### src/rtl/uart_pkg.sv
// Shared types and constants for the round-robin UART transmit arbiter.
package uart_pkg;

    localparam int UART_DATA_W     = 8;
    localparam int UART_FRAME_BITS = 11;  // start + 8 data + parity + stop

    typedef enum logic [2:0] {
        IDLE,
        START,
        DATA,
        PARITY,
        STOP
    } uart_state_e;

endpackage

### src/rtl/uart_tx_arbiter_if.sv
// Requester-side bundle of the UART transmit arbiter: per-requester byte
// handshake plus the serial line and status seen by the producers.
interface uart_tx_arbiter_if #(
    parameter int NUM_REQ = 4
) ();
    import uart_pkg::*;

    logic [NUM_REQ-1:0]             req_valid;
    logic [UART_DATA_W*NUM_REQ-1:0] req_data;
    logic [NUM_REQ-1:0]             req_ready;
    logic                           tx;
    logic                           busy;
    logic [$clog2(NUM_REQ)-1:0]     grant_id;

    modport master (
        output req_valid, req_data,
        input  req_ready, tx, busy, grant_id
    );

    modport slave (
        input  req_valid, req_data,
        output req_ready, tx, busy, grant_id
    );

endinterface

### src/rtl/uart_rr_arbiter.sv
// Combinational round-robin picker: searches from last+1 upward, wrapping,
// and returns the first active request as one-hot grant plus its index.
module uart_rr_arbiter #(
    parameter int NUM_REQ = 4
) (
    input  logic [NUM_REQ-1:0]         req,
    input  logic [$clog2(NUM_REQ)-1:0] last,
    output logic [NUM_REQ-1:0]         grant,
    output logic [$clog2(NUM_REQ)-1:0] idx
);

    localparam int IDX_W = $clog2(NUM_REQ);

    logic [IDX_W-1:0] cand_idx;
    logic             found;

    // NOTE: every variable gets a default before the loop, so no path leaves
    // a value unassigned and no latch is inferred.
    always_comb begin
        grant    = '0;
        idx      = last;
        found    = 1'b0;
        cand_idx = '0;
        for (int k = 1; k <= NUM_REQ; k++) begin
            cand_idx = IDX_W'((int'(last) + k) % NUM_REQ);
            if (!found && req[cand_idx]) begin
                found           = 1'b1;
                grant[cand_idx] = 1'b1;
                idx             = cand_idx;
            end
        end
    end

endmodule

### src/rtl/uart_tx_arbiter.sv
// One UART serializer shared by NUM_REQ byte producers, round-robin arbitrated.
// Optional statistics outputs (frames_sent, arb_conflict) under UART_TX_ARB_STATS_EN.
module uart_tx_arbiter
    import uart_pkg::*;
#(
    parameter int NUM_REQ      = 4,
    parameter int CLKS_PER_BIT = 16,
    parameter int PARITY_ODD   = 0
) (
    input  logic               clk,
    input  logic               rst,
    uart_tx_arbiter_if.slave   bus
`ifdef UART_TX_ARB_STATS_EN
    ,
    output logic [15:0]        frames_sent,
    output logic               arb_conflict
`endif
);

    localparam int IDX_W  = $clog2(NUM_REQ);
    localparam int BAUD_W = $clog2(CLKS_PER_BIT);

    uart_state_e            state, state_d;
    logic [BAUD_W-1:0]      baud_cnt;
    logic [2:0]             bit_cnt;
    logic [UART_DATA_W-1:0] shreg, win_data;
    logic                   parity_q, tx_q, tx_d;
    logic [IDX_W-1:0]       grant_id_q, win_idx;
    logic [NUM_REQ-1:0]     win_grant;
    logic                   any_valid, bit_end, accept;

    uart_rr_arbiter #(.NUM_REQ(NUM_REQ)) u_arb (
        .req   (bus.req_valid),
        .last  (grant_id_q),
        .grant (win_grant),
        .idx   (win_idx)
    );

    assign any_valid = |bus.req_valid;
    assign bit_end   = (baud_cnt == BAUD_W'(CLKS_PER_BIT - 1));

    always_comb begin
        win_data = '0;
        for (int i = 0; i < NUM_REQ; i++) begin
            if (win_grant[i]) win_data = bus.req_data[i*UART_DATA_W +: UART_DATA_W];
        end
    end

    // NOTE: state is a flop, so it is updated with <= to avoid read/write
    // ordering races between clocked processes.
    always_ff @(posedge clk or negedge rst) begin
        if (!rst) state <= IDLE;
        else      state <= state_d;
    end

    // tx_d is the value tx takes after this edge; the line itself is a flop.
    always_comb begin
        state_d = state;
        tx_d    = tx_q;
        accept  = 1'b0;
        unique case (state)
            IDLE: begin
                tx_d = 1'b1;
                if (any_valid) begin
                    accept  = 1'b1;
                    state_d = START;
                    tx_d    = 1'b0;
                end
            end
            START: if (bit_end) begin
                state_d = DATA;
                tx_d    = shreg[0];
            end
            DATA: if (bit_end) begin
                if (bit_cnt == 3'd7) begin
                    state_d = PARITY;
                    tx_d    = parity_q;
                end else begin
                    tx_d = shreg[1];
                end
            end
            PARITY: if (bit_end) begin
                state_d = STOP;
                tx_d    = 1'b1;
            end
            STOP: if (bit_end) begin
                if (any_valid) begin
                    accept  = 1'b1;
                    state_d = START;
                    tx_d    = 1'b0;
                end else begin
                    state_d = IDLE;
                    tx_d    = 1'b1;
                end
            end
            default: begin
                state_d = IDLE;
                tx_d    = 1'b1;
            end
        endcase
    end

    always_ff @(posedge clk or negedge rst) begin
        if (!rst) begin
            tx_q       <= 1'b1;
            baud_cnt   <= '0;
            bit_cnt    <= '0;
            shreg      <= '0;
            parity_q   <= 1'b0;
            grant_id_q <= IDX_W'(NUM_REQ - 1);
        end else begin
            tx_q <= tx_d;
            if (accept) begin
                baud_cnt   <= '0;
                bit_cnt    <= '0;
                shreg      <= win_data;
                parity_q   <= (PARITY_ODD != 0) ? ~^win_data : ^win_data;
                grant_id_q <= win_idx;
            end else if (state != IDLE) begin
                baud_cnt <= bit_end ? '0 : baud_cnt + 1'b1;
                if (bit_end && state == DATA) begin
                    bit_cnt <= bit_cnt + 3'd1;
                    shreg   <= shreg >> 1;
                end
            end
        end
    end

    assign bus.tx        = tx_q;
    assign bus.busy      = (state != IDLE);
    assign bus.req_ready = accept ? win_grant : '0;
    assign bus.grant_id  = grant_id_q;

`ifdef UART_TX_ARB_STATS_EN
    always_ff @(posedge clk or negedge rst) begin
        if (!rst) begin
            frames_sent  <= '0;
            arb_conflict <= 1'b0;
        end else begin
            // More than one bit set: clearing the lowest set bit leaves a remainder.
            arb_conflict <= accept && ((bus.req_valid & (bus.req_valid - 1'b1)) != '0);
            if (state == STOP && bit_end) frames_sent <= frames_sent + 16'd1;
        end
    end
`endif

endmodule

### src/flat_wrapper.sv
// flat-port wrapper written by rule: the top's interface ports become plain ports
module uart_tx_arbiter_flat import uart_pkg::*;
#(
    parameter int NUM_REQ      = 4,
    parameter int CLKS_PER_BIT = 16,
    parameter int PARITY_ODD   = 0
)
  (clk, rst, bus_req_valid, bus_req_data, bus_req_ready, bus_tx, bus_busy, bus_grant_id);
  uart_tx_arbiter_if #(.NUM_REQ(NUM_REQ)) bus_i ();
  input  logic clk;
  input  logic rst;
  input wire logic [$bits(bus_i.req_valid)-1:0] bus_req_valid;
  input wire logic [$bits(bus_i.req_data)-1:0] bus_req_data;
  output wire logic [$bits(bus_i.req_ready)-1:0] bus_req_ready;
  output wire logic [$bits(bus_i.tx)-1:0] bus_tx;
  output wire logic [$bits(bus_i.busy)-1:0] bus_busy;
  output wire logic [$bits(bus_i.grant_id)-1:0] bus_grant_id;
  assign bus_i.req_valid = bus_req_valid;
  assign bus_i.req_data = bus_req_data;
  assign bus_req_ready = bus_i.req_ready;
  assign bus_tx = bus_i.tx;
  assign bus_busy = bus_i.busy;
  assign bus_grant_id = bus_i.grant_id;
  uart_tx_arbiter #(.NUM_REQ(NUM_REQ), .CLKS_PER_BIT(CLKS_PER_BIT), .PARITY_ODD(PARITY_ODD)) u_core (.clk(clk), .rst(rst), .bus(bus_i));
endmodule
### config.mk
export PLATFORM = asap7
export DESIGN_NAME = uart_tx_arbiter_flat
export DESIGN_NICKNAME = d
export VERILOG_FILES = /design/src/rtl/uart_pkg.sv /design/src/rtl/uart_tx_arbiter_if.sv /design/src/rtl/uart_rr_arbiter.sv /design/src/rtl/uart_tx_arbiter.sv /design/src/flat_wrapper.sv
export SDC_FILE = /design/constraint.sdc
export NUM_CORES = 1
export LEC_CHECK = 0
export BUFFER_PORTS_ARGS = -buffer_cell BUFx2_ASAP7_75t_R
export CORE_MARGIN = 3
export CORE_UTILIZATION = 45
export CORNER = TC
export DETAILED_ROUTE_END_ITERATION = 8
export GPL_TIMING_DRIVEN = 0
export PLACE_DENSITY = 0.71
export SYNTH_ARGS = -nofsm -noshare
export SYNTH_HDL_FRONTEND = slang
export SYNTH_SLANG_ARGS = --single-unit
### constraint.sdc
# times in ps, capacitances in fF
create_clock -name clk -period 400 [get_ports clk]
set_input_delay 20 -clock clk [delete_from_list [all_inputs] [get_ports clk]]
set_output_delay 20 -clock clk [all_outputs]
set_load 1 [all_outputs]
Yosys cells after proc, flatten, opt, wreduce, memory -nomap -nowiden
Cells that the tools add are included.
{"block": "word_totals", "out_inout_bits": 8, "regBits": 22, "input_bits": 38}
{"block": "op_classes", "mux": 59, "eq_ne": 12, "reduce_logical": 22, "addsub": 6, "n_bitwise": 3, "order_cmp": 8}
{"operator": "8-bit 2-to-1 mux", "n": 7}
{"operator": "4-bit 2-to-1 mux", "n": 8}
{"operator": "3-bit 2-to-1 mux", "n": 9}
{"operator": "1-bit 2-to-1 mux", "n": 20}
{"operator": "3-bit one-hot mux with 5 select lines", "n": 1}
{"operator": "2-bit by 3-bit less-than comparator with 1-bit output, second input constant", "n": 4}
{"operator": "2-bit by 1-bit inequality test with 1-bit output, second input constant", "n": 6}
{"operator": "4-bit OR", "n": 3}
{"operator": "1-bit binary-select mux with 2-bit select", "n": 4}
{"operator": "1-bit demux with 2-bit select", "n": 4}
{"operator": "2-bit by 1-bit >= comparator with 1-bit output, second input constant", "n": 4}
{"operator": "1-bit logical AND", "n": 8}
{"operator": "2-bit 2-to-1 mux", "n": 4}
{"operator": "8-bit parity", "n": 1}
{"operator": "3-bit by 2-bit == test with 1-bit output, second input constant", "n": 2}
{"operator": "3-bit == test, second input constant", "n": 2}
{"operator": "6-bit AND reduction", "n": 1}
{"operator": "1-bit one-hot mux with 5 select lines", "n": 1}
{"operator": "2-bit by 1-bit adder with 2-bit output, second input constant", "n": 2}
{"operator": "2-bit adder, second input constant", "n": 2}
{"operator": "4-bit by 1-bit adder with 4-bit output, second input constant", "n": 1}
{"operator": "4-bit == test, second input constant", "n": 1}
{"operator": "2-bit AND reduction", "n": 2}
{"operator": "4-bit AND reduction", "n": 1}
{"operator": "other kinds (9)", "n": 12}

Logic depth before layout (Yosys ltp)
Gate-level depths: netlist (run 1).
{"block": "depth", "word_depth": 18, "ltp_mapped": 10, "depth_no_buf": 8}

Hierarchy
From an unflattened synthesis (run 1), not the netlist that was laid out.
{"block": "unflattened", "cells_unflattened": 213, "hier_area_um2": 26.711}
{"module": "uart_tx_arbiter", "instances": 1, "area_each_um2": 23.999, "cells_each": 183}
{"module": "uart_rr_arbiter", "instances": 1, "area_each_um2": 2.712, "cells_each": 30}

Worst setup path before layout (run 1)
No wires, ideal clock.
{"block": "synth_timing", "kind": "flip-flop to flip-flop", "start": "reg u_core.grant_id_q[1], in the netlist u_core.bus.grant_id[1]", "end": "reg u_core.parity_q", "t_required_ps": 381.1, "setup_ps": 18.9, "setup_slack_ps": 74.9, "n_path_buf": 2, "synth_period_minus_slack_ps": 325.1, "arrival_ps": 306.2, "path_stages_with_launch": 10, "cell_sequence": "DFFASRHQNx1 BUFx4f OA211x2 BUFx6f OAI21x1 AND4x2 XOR2x1 XNOR2x1 XNOR2x1 OA21x2"}
{"block": "synth_between", "elab_chain_cells": 18}
{"item": "start: declaration", "line_no": "uart_tx_arbiter.sv:28", "source": "logic [IDX_W-1:0] grant_id_q, win_idx;"}
{"item": "start signal: assignment", "line_no": "uart_tx_arbiter.sv:110", "source": "grant_id_q <= IDX_W'(NUM_REQ - 1);"}
{"item": "start signal: assignment", "line_no": "uart_tx_arbiter.sv:118", "source": "grant_id_q <= win_idx;"}
{"item": "branches (longest 12 deep; another with 2-bit by 3-bit less-than comparator with 1-bit output)"}
{"item": "4-bit 2-to-1 mux (*)", "line_no": "uart_rr_arbiter.sv:26", "source": "if (!found && req[cand_idx]) begin"}
{"item": "8-bit 2-to-1 mux (3 in a row)", "line_no": "uart_tx_arbiter.sv:45", "source": "if (win_grant[i]) win_data = bus.req_data[i*UART_DATA_W +: UART_DATA_W];"}
{"item": "8-bit 2-to-1 mux (*)", "line_no": "uart_tx_arbiter.sv:45"}
{"item": "8-bit parity (*)", "line_no": "uart_tx_arbiter.sv:117", "source": "parity_q <= (PARITY_ODD != 0) ? ~^win_data : ^win_data;"}
{"item": "end signal: assignment", "line_no": "uart_tx_arbiter.sv:117"}
{"item": "end: declaration", "line_no": "uart_tx_arbiter.sv:27", "source": "logic parity_q, tx_q, tx_d;"}
Mark *: on every way between the ends. The select of a mux whose other input is x is not followed.
A chain may end at the register's enable or synchronous reset.

Worst setup path after layout (run 1)
{"block": "layout_timing", "start": "reg u_core.baud_cnt[0]", "end": "out bus_req_ready[2]"}
{"block": "layout_between", "elab_chain_cells": 4}
{"item": "start: declaration", "line_no": "uart_tx_arbiter.sv:24", "source": "logic [BAUD_W-1:0] baud_cnt;"}
{"item": "start signal: assignment", "line_no": "uart_tx_arbiter.sv:120", "source": "baud_cnt <= bit_end ? '0 : baud_cnt + 1'b1;"}
{"item": "4-bit == test", "line_no": "uart_tx_arbiter.sv:40", "source": "assign bit_end = (baud_cnt == BAUD_W'(CLKS_PER_BIT - 1));"}
{"item": "1-bit 2-to-1 mux", "line_no": "uart_tx_arbiter.sv:86", "source": "STOP: if (bit_end) begin"}
{"item": "1-bit one-hot mux with 2 select lines", "line_no": "uart_tx_arbiter.sv:61", "source": "unique case (state)"}
{"item": "4-bit 2-to-1 mux", "line_no": "uart_tx_arbiter.sv:131", "source": "assign bus.req_ready = accept ? win_grant : '0;"}
{"item": "end: declaration", "line_no": "flat_wrapper.sv:14", "source": "output wire logic [$bits(bus_i.req_ready)-1:0] bus_req_ready;"}
Every way passes these cells.

==> run summary, run 1 <==
Remaining DRCs: 0
leakage power: 0.0291 uW
Worst Tran Pin Value: 86.3 ps
synthesis-stage register bit count: 22
Critical Path RT: 380 ps
register area share after synthesis: 26.3%
Die Height: 14.4 um
Initial DRC Count: 64
CTS Buf Count: 3
critical path endpoint: bus_req_ready[2]
Layout fillers: 384
cell row count: 30
Via Count: 2484
final setup margin: 43.8 ps
crit end category: output port
Sink Count: 22
I/O Pins: 46
max_slew headroom: 73.0%
Clock Path Buffers: 2
CP Launch Type: flop
Area contributors post-synth: DFFASRHQNx1 26%, NAND2x1 7.4%, OA21x2 6.4%, OR3x1 5.5%, OAI21x1 4.8%
adder-cell area share of the yosys netlist: 0%
routed len/inst: 1.84 um
largest net degree at the start of global routing: 20
Max Slew Vio Count: 0
final core utilization: 56.4%
Synth cell types: 35
total number of H-tree levels: 1
reg-to-reg endpoint: u_core.bit_cnt[1]
RePlAce Congestion: 0.539
RSZ-0062 raised after global routing: no
initial core utilization: 46.8%
max-cap viol count: 0
ratio of cells with drive above 1 in the final layout: 36.5%
crit path DAT: 336 ps
Pwr Density: 11900 nW/um^2
# diodes: 0
max frequency: 2810 MHz
area of the multi-input gates: 19.7 um^2
placed instance area: 37.4 um^2
Routed WL: 726 um
R2R setup slack: 47 ps
hpwl dp: 609 um
Avg Cell Area, Syn: 0.121 um^2
grt ovf: 0
simple-gate share of the synthesized area: 28.0%
Final ANT Viol Nets: 0
dominant cell type by area after synthesis: DFFASRHQNx1
part of the cycle the worst path needs: 89.0%
core area: 67.8 um^2
PortBufs: 42
drt pass-1 iters: 4
worst reg2reg path depth: 7
Synth top area share: 26.3%
xor/xnor share of the synthesized area: 5.38%
global-route wire length before repair: 1140 um
# setup viols final: 0
status: finished clean
Die ar.: 207 um^2
synth-to-layout area growth: 20.5%
compound-cell area share of the yosys netlist: 28.9%
Max VDD drop: 0.00285 V
CTS tree: built
post-layout instance area: 38.2 um^2
Hold Crit Class: in -> async
Root Buffer: BUFx2
worst skew pair latency: 48 ps
cell area after synthesis: 31.7 um^2
crit path max fanout: 10
Seq. cell area: 8.34 um^2
vias in the first global route: 2341
nets: 373
TNS Setup: 0 ps
vias per std cell: 6.30
Hold Violations, Final: 0
RR Startpoint: u_core.baud_cnt[0]
ys async rst share: 100%
largest family of logic cells by synthesized area: compound AO/OA/AOI/OAI gates
Synth Warn #: 1
minimum clock period: 356 ps
final clock skew: 4.97 ps
CP Launch Point: u_core.baud_cnt[0]
dpl ws: 56.4 ps
Main synth FF type: DFFASRHQNx1
Die X: 14.4 um
critical path class: reg -> out
Total GRT Usage: 4.06%
Mapped Cells: 262
clock-pin slew on the worst setup and hold paths: 39 ps
[where the power goes]
group          switching (uW)  internal (uW)
clock                    19.7           16.1
sequential               24.6           98.0
combinational             143            154
[layer usage]
metal | global-route usage [%] | wire length, um | up-vias
M3 | 8.05 | 341 | 120
M4 | 3.36 | 123 | 22
M1 | - | - | 1028
M2 | 7.15 | 232 | 1314
M7 | 0 | 0 | -
M5 | 1.32 | 28 | 0
M6 | 0 | 0 | 0
[timing repair]
item                                   in CTS  in global routing
endpoints found under the hold margin      22                  0
setup endpoints to repair                   0                  1
gates resized for setup                     0                  0
hold buffers                                4                  0
setup buffers                               0                  1
[layout make-up]
type,instances,share of cell area (%)
Multi-Input combinational cell,187,51.6
Sequential cell,22,21.8
Timing Repair Buffer,47,9.00
Buffer,20,5.72
Tap cell,60,4.58
Inverter,32,3.70
Tie cell,22,2.52
Clock buffer,4,1.03
[worst min path at each step]
stage          start                     end  slack, ps  depth (start not counted)
2_1_floorplan    rst  u_core.bus.grant_id[0]         -7                          0
3_3_place_gp     rst       u_core.bit_cnt[1]         40                          1
3_5_place_dp     rst       u_core.bit_cnt[1]         40                          1
4_1_cts          rst           u_core.bus.tx          7                          4
5_1_grt          rst  u_core.bus.grant_id[1]          8                          4
6_report         rst           u_core.bus.tx          6                          4
[metrics by stage]
step                      total power (uW)  std cells  hold slack [ps]
after floorplan                        381        283            -6.67
after global placement                 419        385             39.6
after detailed placement               421        385             39.5
after CTS                              456        393             7.03
after global routing                   474        394             7.60
final                                  455        394             6.43
[state kept, by name, indices dropped and copies added, names as in the netlist]
register,count
u_core.shreg,8
u_core.baud_cnt,4
u_core.bit_cnt,3
u_core.state,3
u_core.bus.grant_id,2
u_core.bus.tx,1
u_core.parity_q,1
[logic make-up (layout without fill, tap and decap cells)]
kind of cell    Yosys count  in the layout
other cells               1             22
flops                    22             22
compound gates           79             79
simple gates             98             98
buf+inv                  52            103
xor+xnor                 10             10
[cells in the final DEF, fill, tap and decap left out, types with 2 or more instances in the layout]
cell type	n
AO22x1	2
OAI21x1	13
OA211x2	4
AO221x1	10
OR3x1	20
AND4x1	6
NAND2x1	27
AND2x2	10
BUFx2	55
OR2x2	5
NOR2x1	11
AO21x1	17
OR4x1	3
OA21x2	20
BUFx3	5
AOI211x1	3
AO32x1	4
TIEHIx1	22
AND3x1	10
AND4x2	5
BUFx4f	2
INVx1	31
BUFx6f	8
DFFASRHQNx1	22
XNOR2x2	2
OAI22x1	2
XNOR2x1	6
[cells in the mapped netlist, types with 3 or more instances]
master,instances
OA211x2,4
AND4x2,5
NAND2x1,27
OR2x2,5
AOI211x1,3
AO21x1,17
OAI21x1,13
AO32x1,4
OR3x1,20
AND2x2,10
AND4x1,6
BUFx3,4
OR4x1,3
BUFx6f,8
DFFASRHQNx1,22
OA21x2,20
NOR2x1,11
INVx1,31
XNOR2x1,6
BUFx2,6
AND3x1,10
AO221x1,10
[worst max-delay path: stages (launching register included)]
cell,delay [ps]
DFFASRHQNx1,87
OR3x1,48
NOR2x1,42
OAI21x1,25
BUFx2,38
AOI211x1,20
BUFx2,23
Note: power is estimated with default switching activity, not from simulation.
==> run 2: changes to the inputs <==
--- a/config.mk
+++ b/config.mk
@@ -9,9 +9,10 @@
 export CORE_MARGIN = 3
 export CORE_UTILIZATION = 45
 export CORNER = TC
+export CTS_CLUSTER_SIZE = 16
 export DETAILED_ROUTE_END_ITERATION = 8
 export GPL_TIMING_DRIVEN = 0
-export PLACE_DENSITY = 0.71
+export PLACE_DENSITY_LB_ADDON = 0.05
 export SYNTH_ARGS = -nofsm -noshare
 export SYNTH_HDL_FRONTEND = slang
 export SYNTH_SLANG_ARGS = --single-unit
==> constraint.sdc (replaced) <==
# times in ps, capacitances in fF
create_clock -name clk -period 400 [get_ports clk]
set_input_delay 80 -clock clk [delete_from_list [all_inputs] [get_ports clk]]
set_output_delay 80 -clock clk [all_outputs]
set_load 1 [all_outputs]
==> run 2 against run 1 <==
- utilization fell by 0.22 points
- count of clock-buffer cells in the layout fell by 1
- highest routed layer unchanged
- clock power fell by 26%
- register-to-register slack barely moved
- sequential power barely moved
- fmax fell by 7.1%
- wire length rose by 5.1%
- setup slack got worse by 27 ps
- design area fell by 0.38%
==> run summary, run 2 (synthesis results as in run 1) <==
Buf/Inv on CP: 2 (unchanged)
area of the multi-input gates: 19.8 um^2 (+0.30%)
nets: 372 (-0.27%)
Die Height: 14.4 um (unchanged)
Total GRT Usage: 4.34% (+0.28 points)
Critical Path RT: 320 ps (-60 ps)
dpl cells: 385 (unchanged)
initial core utilization: 46.8% (unchanged)
CTS tree: built
largest net degree at the start of global routing: 23 (+15%)
Final ANT Viol Nets: 0 (unchanged)
drt pass-1 iters: 4 (unchanged)
minimum clock period: 383 ps (+27.3 ps)
max-cap viol count: 0 (unchanged)
vias per std cell: 6.67 (+5.8%)
Pwr Density: 12000 nW/um^2 (+0.67%)
hold-fix buffer count after cts: 0 (-4)
part of the cycle the worst path needs: 95.9% (+6.8 points)
Max VDD drop: 0.00264 V (-7.3%)
synth-to-layout area growth: 20.0%
vias in the first global route: 2485 (+6.2%)
RePlAce Congestion: 0.556 (+3.2%)
biggest regs: u_core.shreg: 8 flops, u_core.baud_cnt: 4 flops
commonest non-fill, non-tap cell in the layout: BUFx2
global-route wire length before repair: 1200 um (+5.4%)
cell row count: 30 (unchanged)
Initial DRC Count: 60 (-6.3%)
Crit-path slowest cell: DFFASRHQNx1
# diodes: 0 (unchanged)
Die ar.: 207 um^2 (unchanged)
hpwl dp: 628 um (+3.2%)
critical path class: reg -> out
CP Launch Type: flop
clock-pin slew on the worst setup and hold paths: 35 ps (-3 ps)
Layout fillers: 411 (+7.0%)
Worst Tran Pin Value: 105 ps (+18.6 ps)
grt ovf: 0 (unchanged)
Hold Violations, Final: 0 (unchanged)
Root Buffer: BUFx2
core area: 67.8 um^2 (unchanged)
# setup viols final: 0 (unchanged)
Seq. cell area: 8.34 um^2 (unchanged)
final clock skew: 4.30 ps (-0.678 ps)
worst stage delay on the critical path: 78 ps (-10 ps)
CTS Buf Count: 3 (unchanged)
crit path DAT: 303 ps (-33 ps)
Sink Count: 22 (unchanged)
Via Count: 2615 (+5.3%)
status: finished clean
total number of H-tree levels: 1 (unchanged)
max frequency: 2610 MHz (-7.1%)
worst skew pair latency: 48 ps (about the same)
non-filler cells, final: 392 (-0.51%)
RSZ-0062 raised after global routing: no
Hold Crit Class: in -> async
leakage power: 0.0290 uW (-0.52%)
delay-heaviest family, CP: simple AND/OR/NAND/NOR gates
Clock Path Buffers: 2 (unchanged)
commonest non-fill, non-tap cells in the layout: 51 x BUFx2, 31 x INVx1, 27 x NAND2x1
worst path cell trace: OR3x1 -> NOR2x2 -> OA21x2 -> BUFx6f -> AND3x1 -> BUFx2
max_slew headroom: 67.2% (-5.8 points)
routed len/inst: 1.95 um (+5.6%)
crit end category: output port
crit path max fanout: 9 (-1)
PortBufs: 42 (unchanged)
ratio of cells with drive above 1 in the final layout: 36.4% (-0.081 points)
TNS Setup: 0 ps (unchanged)
Routed WL: 763 um (+5.1%)
I/O Pins: 46 (unchanged)
largest register by flop count: u_core.shreg
Die X: 14.4 um (unchanged)
Max Slew Vio Count: 0 (unchanged)
Largest register FFs: 8 (unchanged)
Remaining DRCs: 0 (unchanged)
run 2: stage by stage:
stage,util [%],hold WS [ps],area [um^2],power (uW),setup slack [ps]
floorplan,-,53.3,32.6,381,62.3
global placement,55.2,67.3,37.4,422,11.4
detailed placement,55.2,68.9,37.4,424,8.67
CTS,55.9,41.2,37.9,455,9.31
global route,56.2,38.8,38.1,478,3.89
finish,56.2,39.0,38.1,456,16.5
run 2: power breakdown:
group	internal [uW]	switching, uW
clock network	7.87	18.9
logic	159	150
registers	98.1	22.9
total	265	192
run 2: final timing paths:
check                      cells after the start                     end              startpoint  slack (ps)
setup / recovery                               6        bus_req_ready[3]      u_core.baud_cnt[1]          17
hold / removal                                 1      u_core.baud_cnt[1]                     rst          39
setup reg to reg                               8         u_core.parity_q  u_core.bus.grant_id[1]          48
hold reg to reg                                2         u_core.shreg[7]         u_core.shreg[7]          67
max in group asynchronous                      1  u_core.bus.grant_id[1]                     rst         304
min in group clk                               2         u_core.shreg[7]         u_core.shreg[7]          67
run 2: cell type report:
cell class	count	area share (%)
sequential	22	21.9
buffer	20	5.74
multi-input combinational	187	52.0
inverter	32	3.72
tie	22	2.53
clock buffer	3	0.574
tap	60	4.60
timing repair buffer	46	8.96
run 2: worst reg2reg max path: stages, from the launching register on:
cell and delay, ps:
DFFASRHQNx1 83, INVx2 28, AO21x1 47, AO221x1 40
AND4x1 41, XNOR2x1 27, XNOR2x1 27, XNOR2x1 24
OA21x2 22
run 2: per-layer routing:
layer	up-vias	wire length, um	track usage [%]	part of all wire, %
M5	0	54	2.23	7.1
M4	28	114	2.89	15
M3	146	343	8.24	45
M1	1025	-	-	-
M6	0	0	0	0
M7	-	0	0	0
M2	1416	251	7.99	33
run 2: what timing repair did:
action / 4_1_cts / 5_1_grt
pin swaps: 1 / 0
cloned: 0 / 0
gates resized for setup: 1 / 0
setup buffers: 2 / 2
setup endpoints to repair: 4 / 2
==> run 3: changes to the inputs <==
--- a/config.mk
+++ b/config.mk
@@ -13,6 +13,9 @@
 export DETAILED_ROUTE_END_ITERATION = 8
 export GPL_TIMING_DRIVEN = 0
 export PLACE_DENSITY_LB_ADDON = 0.05
+export RECOVER_POWER = 50
 export SYNTH_ARGS = -nofsm -noshare
 export SYNTH_HDL_FRONTEND = slang
+export SYNTH_HIERARCHICAL = 1
+export SYNTH_MINIMUM_KEEP_SIZE = 0
 export SYNTH_SLANG_ARGS = --single-unit
==> run 3 against run 2 <==
- hold slack got worse by 2.4 ps
- sequential power hardly changed
- design area down 9.1%
- count of clock-buffer cells in the layout up 1
- first-iteration DRC count up 43%
- sequential cell count unchanged
- die area shrank 9.4%
- critical path depth increased by 7
- non-clock buffer count is 4 higher
- critical path type is now reg -> reg
- highest routed layer unchanged
==> run summary, run 3 <==
status: finished clean
max-cap viol count: 0 (unchanged)
Seq. cell area: 8.34 um^2 (unchanged)
ys async rst share: 100% (unchanged)
Max Slew Vio Count: 0 (unchanged)
part of the cycle the worst path needs: 99.2% (+3.3 points)
Synth cell types: 29 (-17%)
PortBufs: 45 (+7.1%)
ratio of cells with drive above 1 in the final layout: 45.0% (+8.5 points)
Total GRT Usage: 3.85% (-0.49 points)
I/O Pins: 46 (unchanged)
# diodes: 0 (unchanged)
worst reg2reg path depth: 13 (+5)
minimum clock period: 397 ps (+13.4 ps)
routed len/inst: 1.78 um (-8.8%)
Root Buffer: BUFx2
CTS Buf Count: 3 (unchanged)
vias in the first global route: 2040 (-18%)
synthesis-stage register bit count: 22 (unchanged)
CP Launch Type: flop
largest register by flop count: u_core/shreg
Clock Path Buffers: 2 (unchanged)
Remaining DRCs: 0 (unchanged)
final setup margin: 3.15 ps (-13.4 ps)
Sink Count: 22 (unchanged)
register area share after synthesis: 31.2% (+4.9 points)
crit path max fanout: 6 (-3)
area of the multi-input gates: 15.9 um^2 (-20%)
Final ANT Viol Nets: 0 (unchanged)
clock-pin slew on the worst setup and hold paths: 41 ps (+5 ps)
hold slack: 36.6 ps (-2.39 ps)
list of most frequent post-synthesis cells: 32 x INVx1, 22 x DFFASRHQNx1, 22 x NAND2x1, 16 x AO21x1, 14 x OAI21x1
Routed WL: 625 um (-18%)
worst skew pair latency: 49 ps (about the same)
Worst Tran Pin Value: 103 ps (-1.79 ps)
leakage power: 0.0255 uW (-12%)
Layout fillers: 322 (-22%)
crit end category: flop
Main synth FF type: DFFASRHQNx1
max frequency: 2520 MHz (-3.4%)
Critical Path RT: 433 ps (+113 ps)
Die Height: 13.7 um (-4.8%)
Die ar.: 188 um^2 (-9.4%)
total number of H-tree levels: 1 (unchanged)
initial core utilization: 47.8% (+1.0 points)
nets: 337 (-9.4%)
Initial DRC Count: 86 (+43%)
Avg Cell Area, Syn: 0.125 um^2 (+3.6%)
Synth top area share: 31.2% (+4.9 points)
most common cell in the netlist: INVx1
CTS tree: built
largest net degree at the start of global routing: 23 (unchanged)
Hold Crit Class: in -> async
cell row count: 27 (-10%)
max_slew headroom: 67.8% (+0.56 points)
Via Count: 2138 (-18%)
dpl ws: -40.7 ps (-49.3 ps)
RePlAce Congestion: 0.546 (-1.8%)
final clock skew: 5.74 ps (+1.45 ps)
commonest non-fill, non-tap cells in the layout: 50 x BUFx2, 29 x INVx1, 22 x DFFASRHQNx1, 22 x TIEHIx1, 21 x NAND2x1
Die X: 13.7 um (-4.8%)
RSZ-0062 raised after global routing: yes
Synth Warn #: 34 (+33)
biggest regs: u_core/shreg: 8 flops, u_core/baud_cnt: 4 flops
global-route wire length before repair: 961 um (-20%)
drt pass-1 iters: 3 (-1)
commonest non-fill, non-tap cell in the layout: BUFx2
hpwl dp: 504 um (-20%)
Hold Violations, Final: 0 (unchanged)
Pwr Density: 15300 nW/um^2 (+28%)
dominant cell type by area after synthesis: DFFASRHQNx1
synth-to-layout area growth: 29.5%
grt ovf: 0 (unchanged)
# setup viols final: 0 (unchanged)
hold-fix buffer count after cts: 0 (unchanged)
crit path DAT: 429 ps (+126 ps)
Largest register FFs: 8 (unchanged)
vias per std cell: 6.07 (-9.0%)
critical path class: reg -> reg
cell area after synthesis: 26.7 um^2 (-16%)
Area contributors post-synth: DFFASRHQNx1 31%, NAND2x1 7.2%, OAI21x1 6.1%, AO21x1 5.2%, INVx1 5.2%
Mapped Cells: 213 (-19%)
Max VDD drop: 0.00304 V (+15%)
core area: 55.9 um^2 (-18%)
==> run 3: critical path, cell delays in order (launching register included) <==
cell and delay, ps:
DFFASRHQNx1 71, INVx3 21, BUFx6f 21, AO21x1 17, AO22x2 23, AND2x4 21
BUFx6f 19, NAND2x1 9, OA211x2 34, AO221x1 36, XOR2x2 36, XNOR2x2 36
XNOR2x1 12, OA21x2 21
==> run 3: cell families (layout without fill, tap and decap cells) <==
group	Yosys count	after routing	synth area share [%]
AO/OA/AOI/OAI	73	73	31.6
buffers and inverters	44	108	9.99
AND/OR/NAND/NOR	63	63	21.0
XOR/XNOR	10	10	6.06
flip-flops	22	22	31.2
other	1	22	0.164
==> run 3: cell type report <==
type	count	area share (%)
multi-input combinational	146	46.0
sequential	22	24.1
timing repair buffer	61	13.7
inverter	34	4.64
tap	54	4.55
buffer	9	3.12
tie	22	2.78
clock buffer	4	1.14
==> run 3: repair_timing <==
| action | 4_1_cts | 5_1_grt |
|---|---|---|
| pin swaps | 7 | 5 |
| endpoints found under the setup margin | 5 | 5 |
| gates resized for setup | 5 | 11 |
| setup buffers | 9 | 4 |
| cloned | 1 | 2 |
==> run 3: path summary, 6_finish.rpt <==
path / startpoint / end / slack, ps
max: u_core/bus.grant_id[1] / u_core/parity_q / 3
min: rst / u_core/bit_cnt[2] / 37
max reg2reg: u_core/bus.grant_id[1] / u_core/parity_q / 3
min reg2reg: u_core/shreg[7] / u_core/shreg[7] / 67
max in group asynchronous: rst / u_core/bus.grant_id[0] / 307
min in group clk: u_core/shreg[7] / u_core/shreg[7] / 67
==> run 3: power breakdown <==
part	switching (uW)	internal [uW]
clock	20.4	16.2
combinational	159	216
sequential	20.0	99.4
==> run 3: metal layers <==
metal  GRT usage [%]  up-vias  wire [um]  part of all wire [%]
M1                 -      875          -                     -
M2              7.21     1140        211                    34
M3              6.05       97        255                    41
M4              3.13       26         88                    14
M5              2.89        0         69                    11
M6                 0        0          0                     0
M7                 0        -          0                     0
==> run 3: stage by stage <==
stage               setup TNS [ps]  cells  util, %  power (uW)  area (um^2)
floorplan                        0    234        -         414         27.6
finish                           0    352     61.9         531         34.6
global placement             -39.6    333     58.1         455         32.5
global route                 -9.92    352     61.9         553         34.6
CTS                          -3.50    346     60.4         514         33.8
detailed placement           -40.7    333     58.1         456         32.5
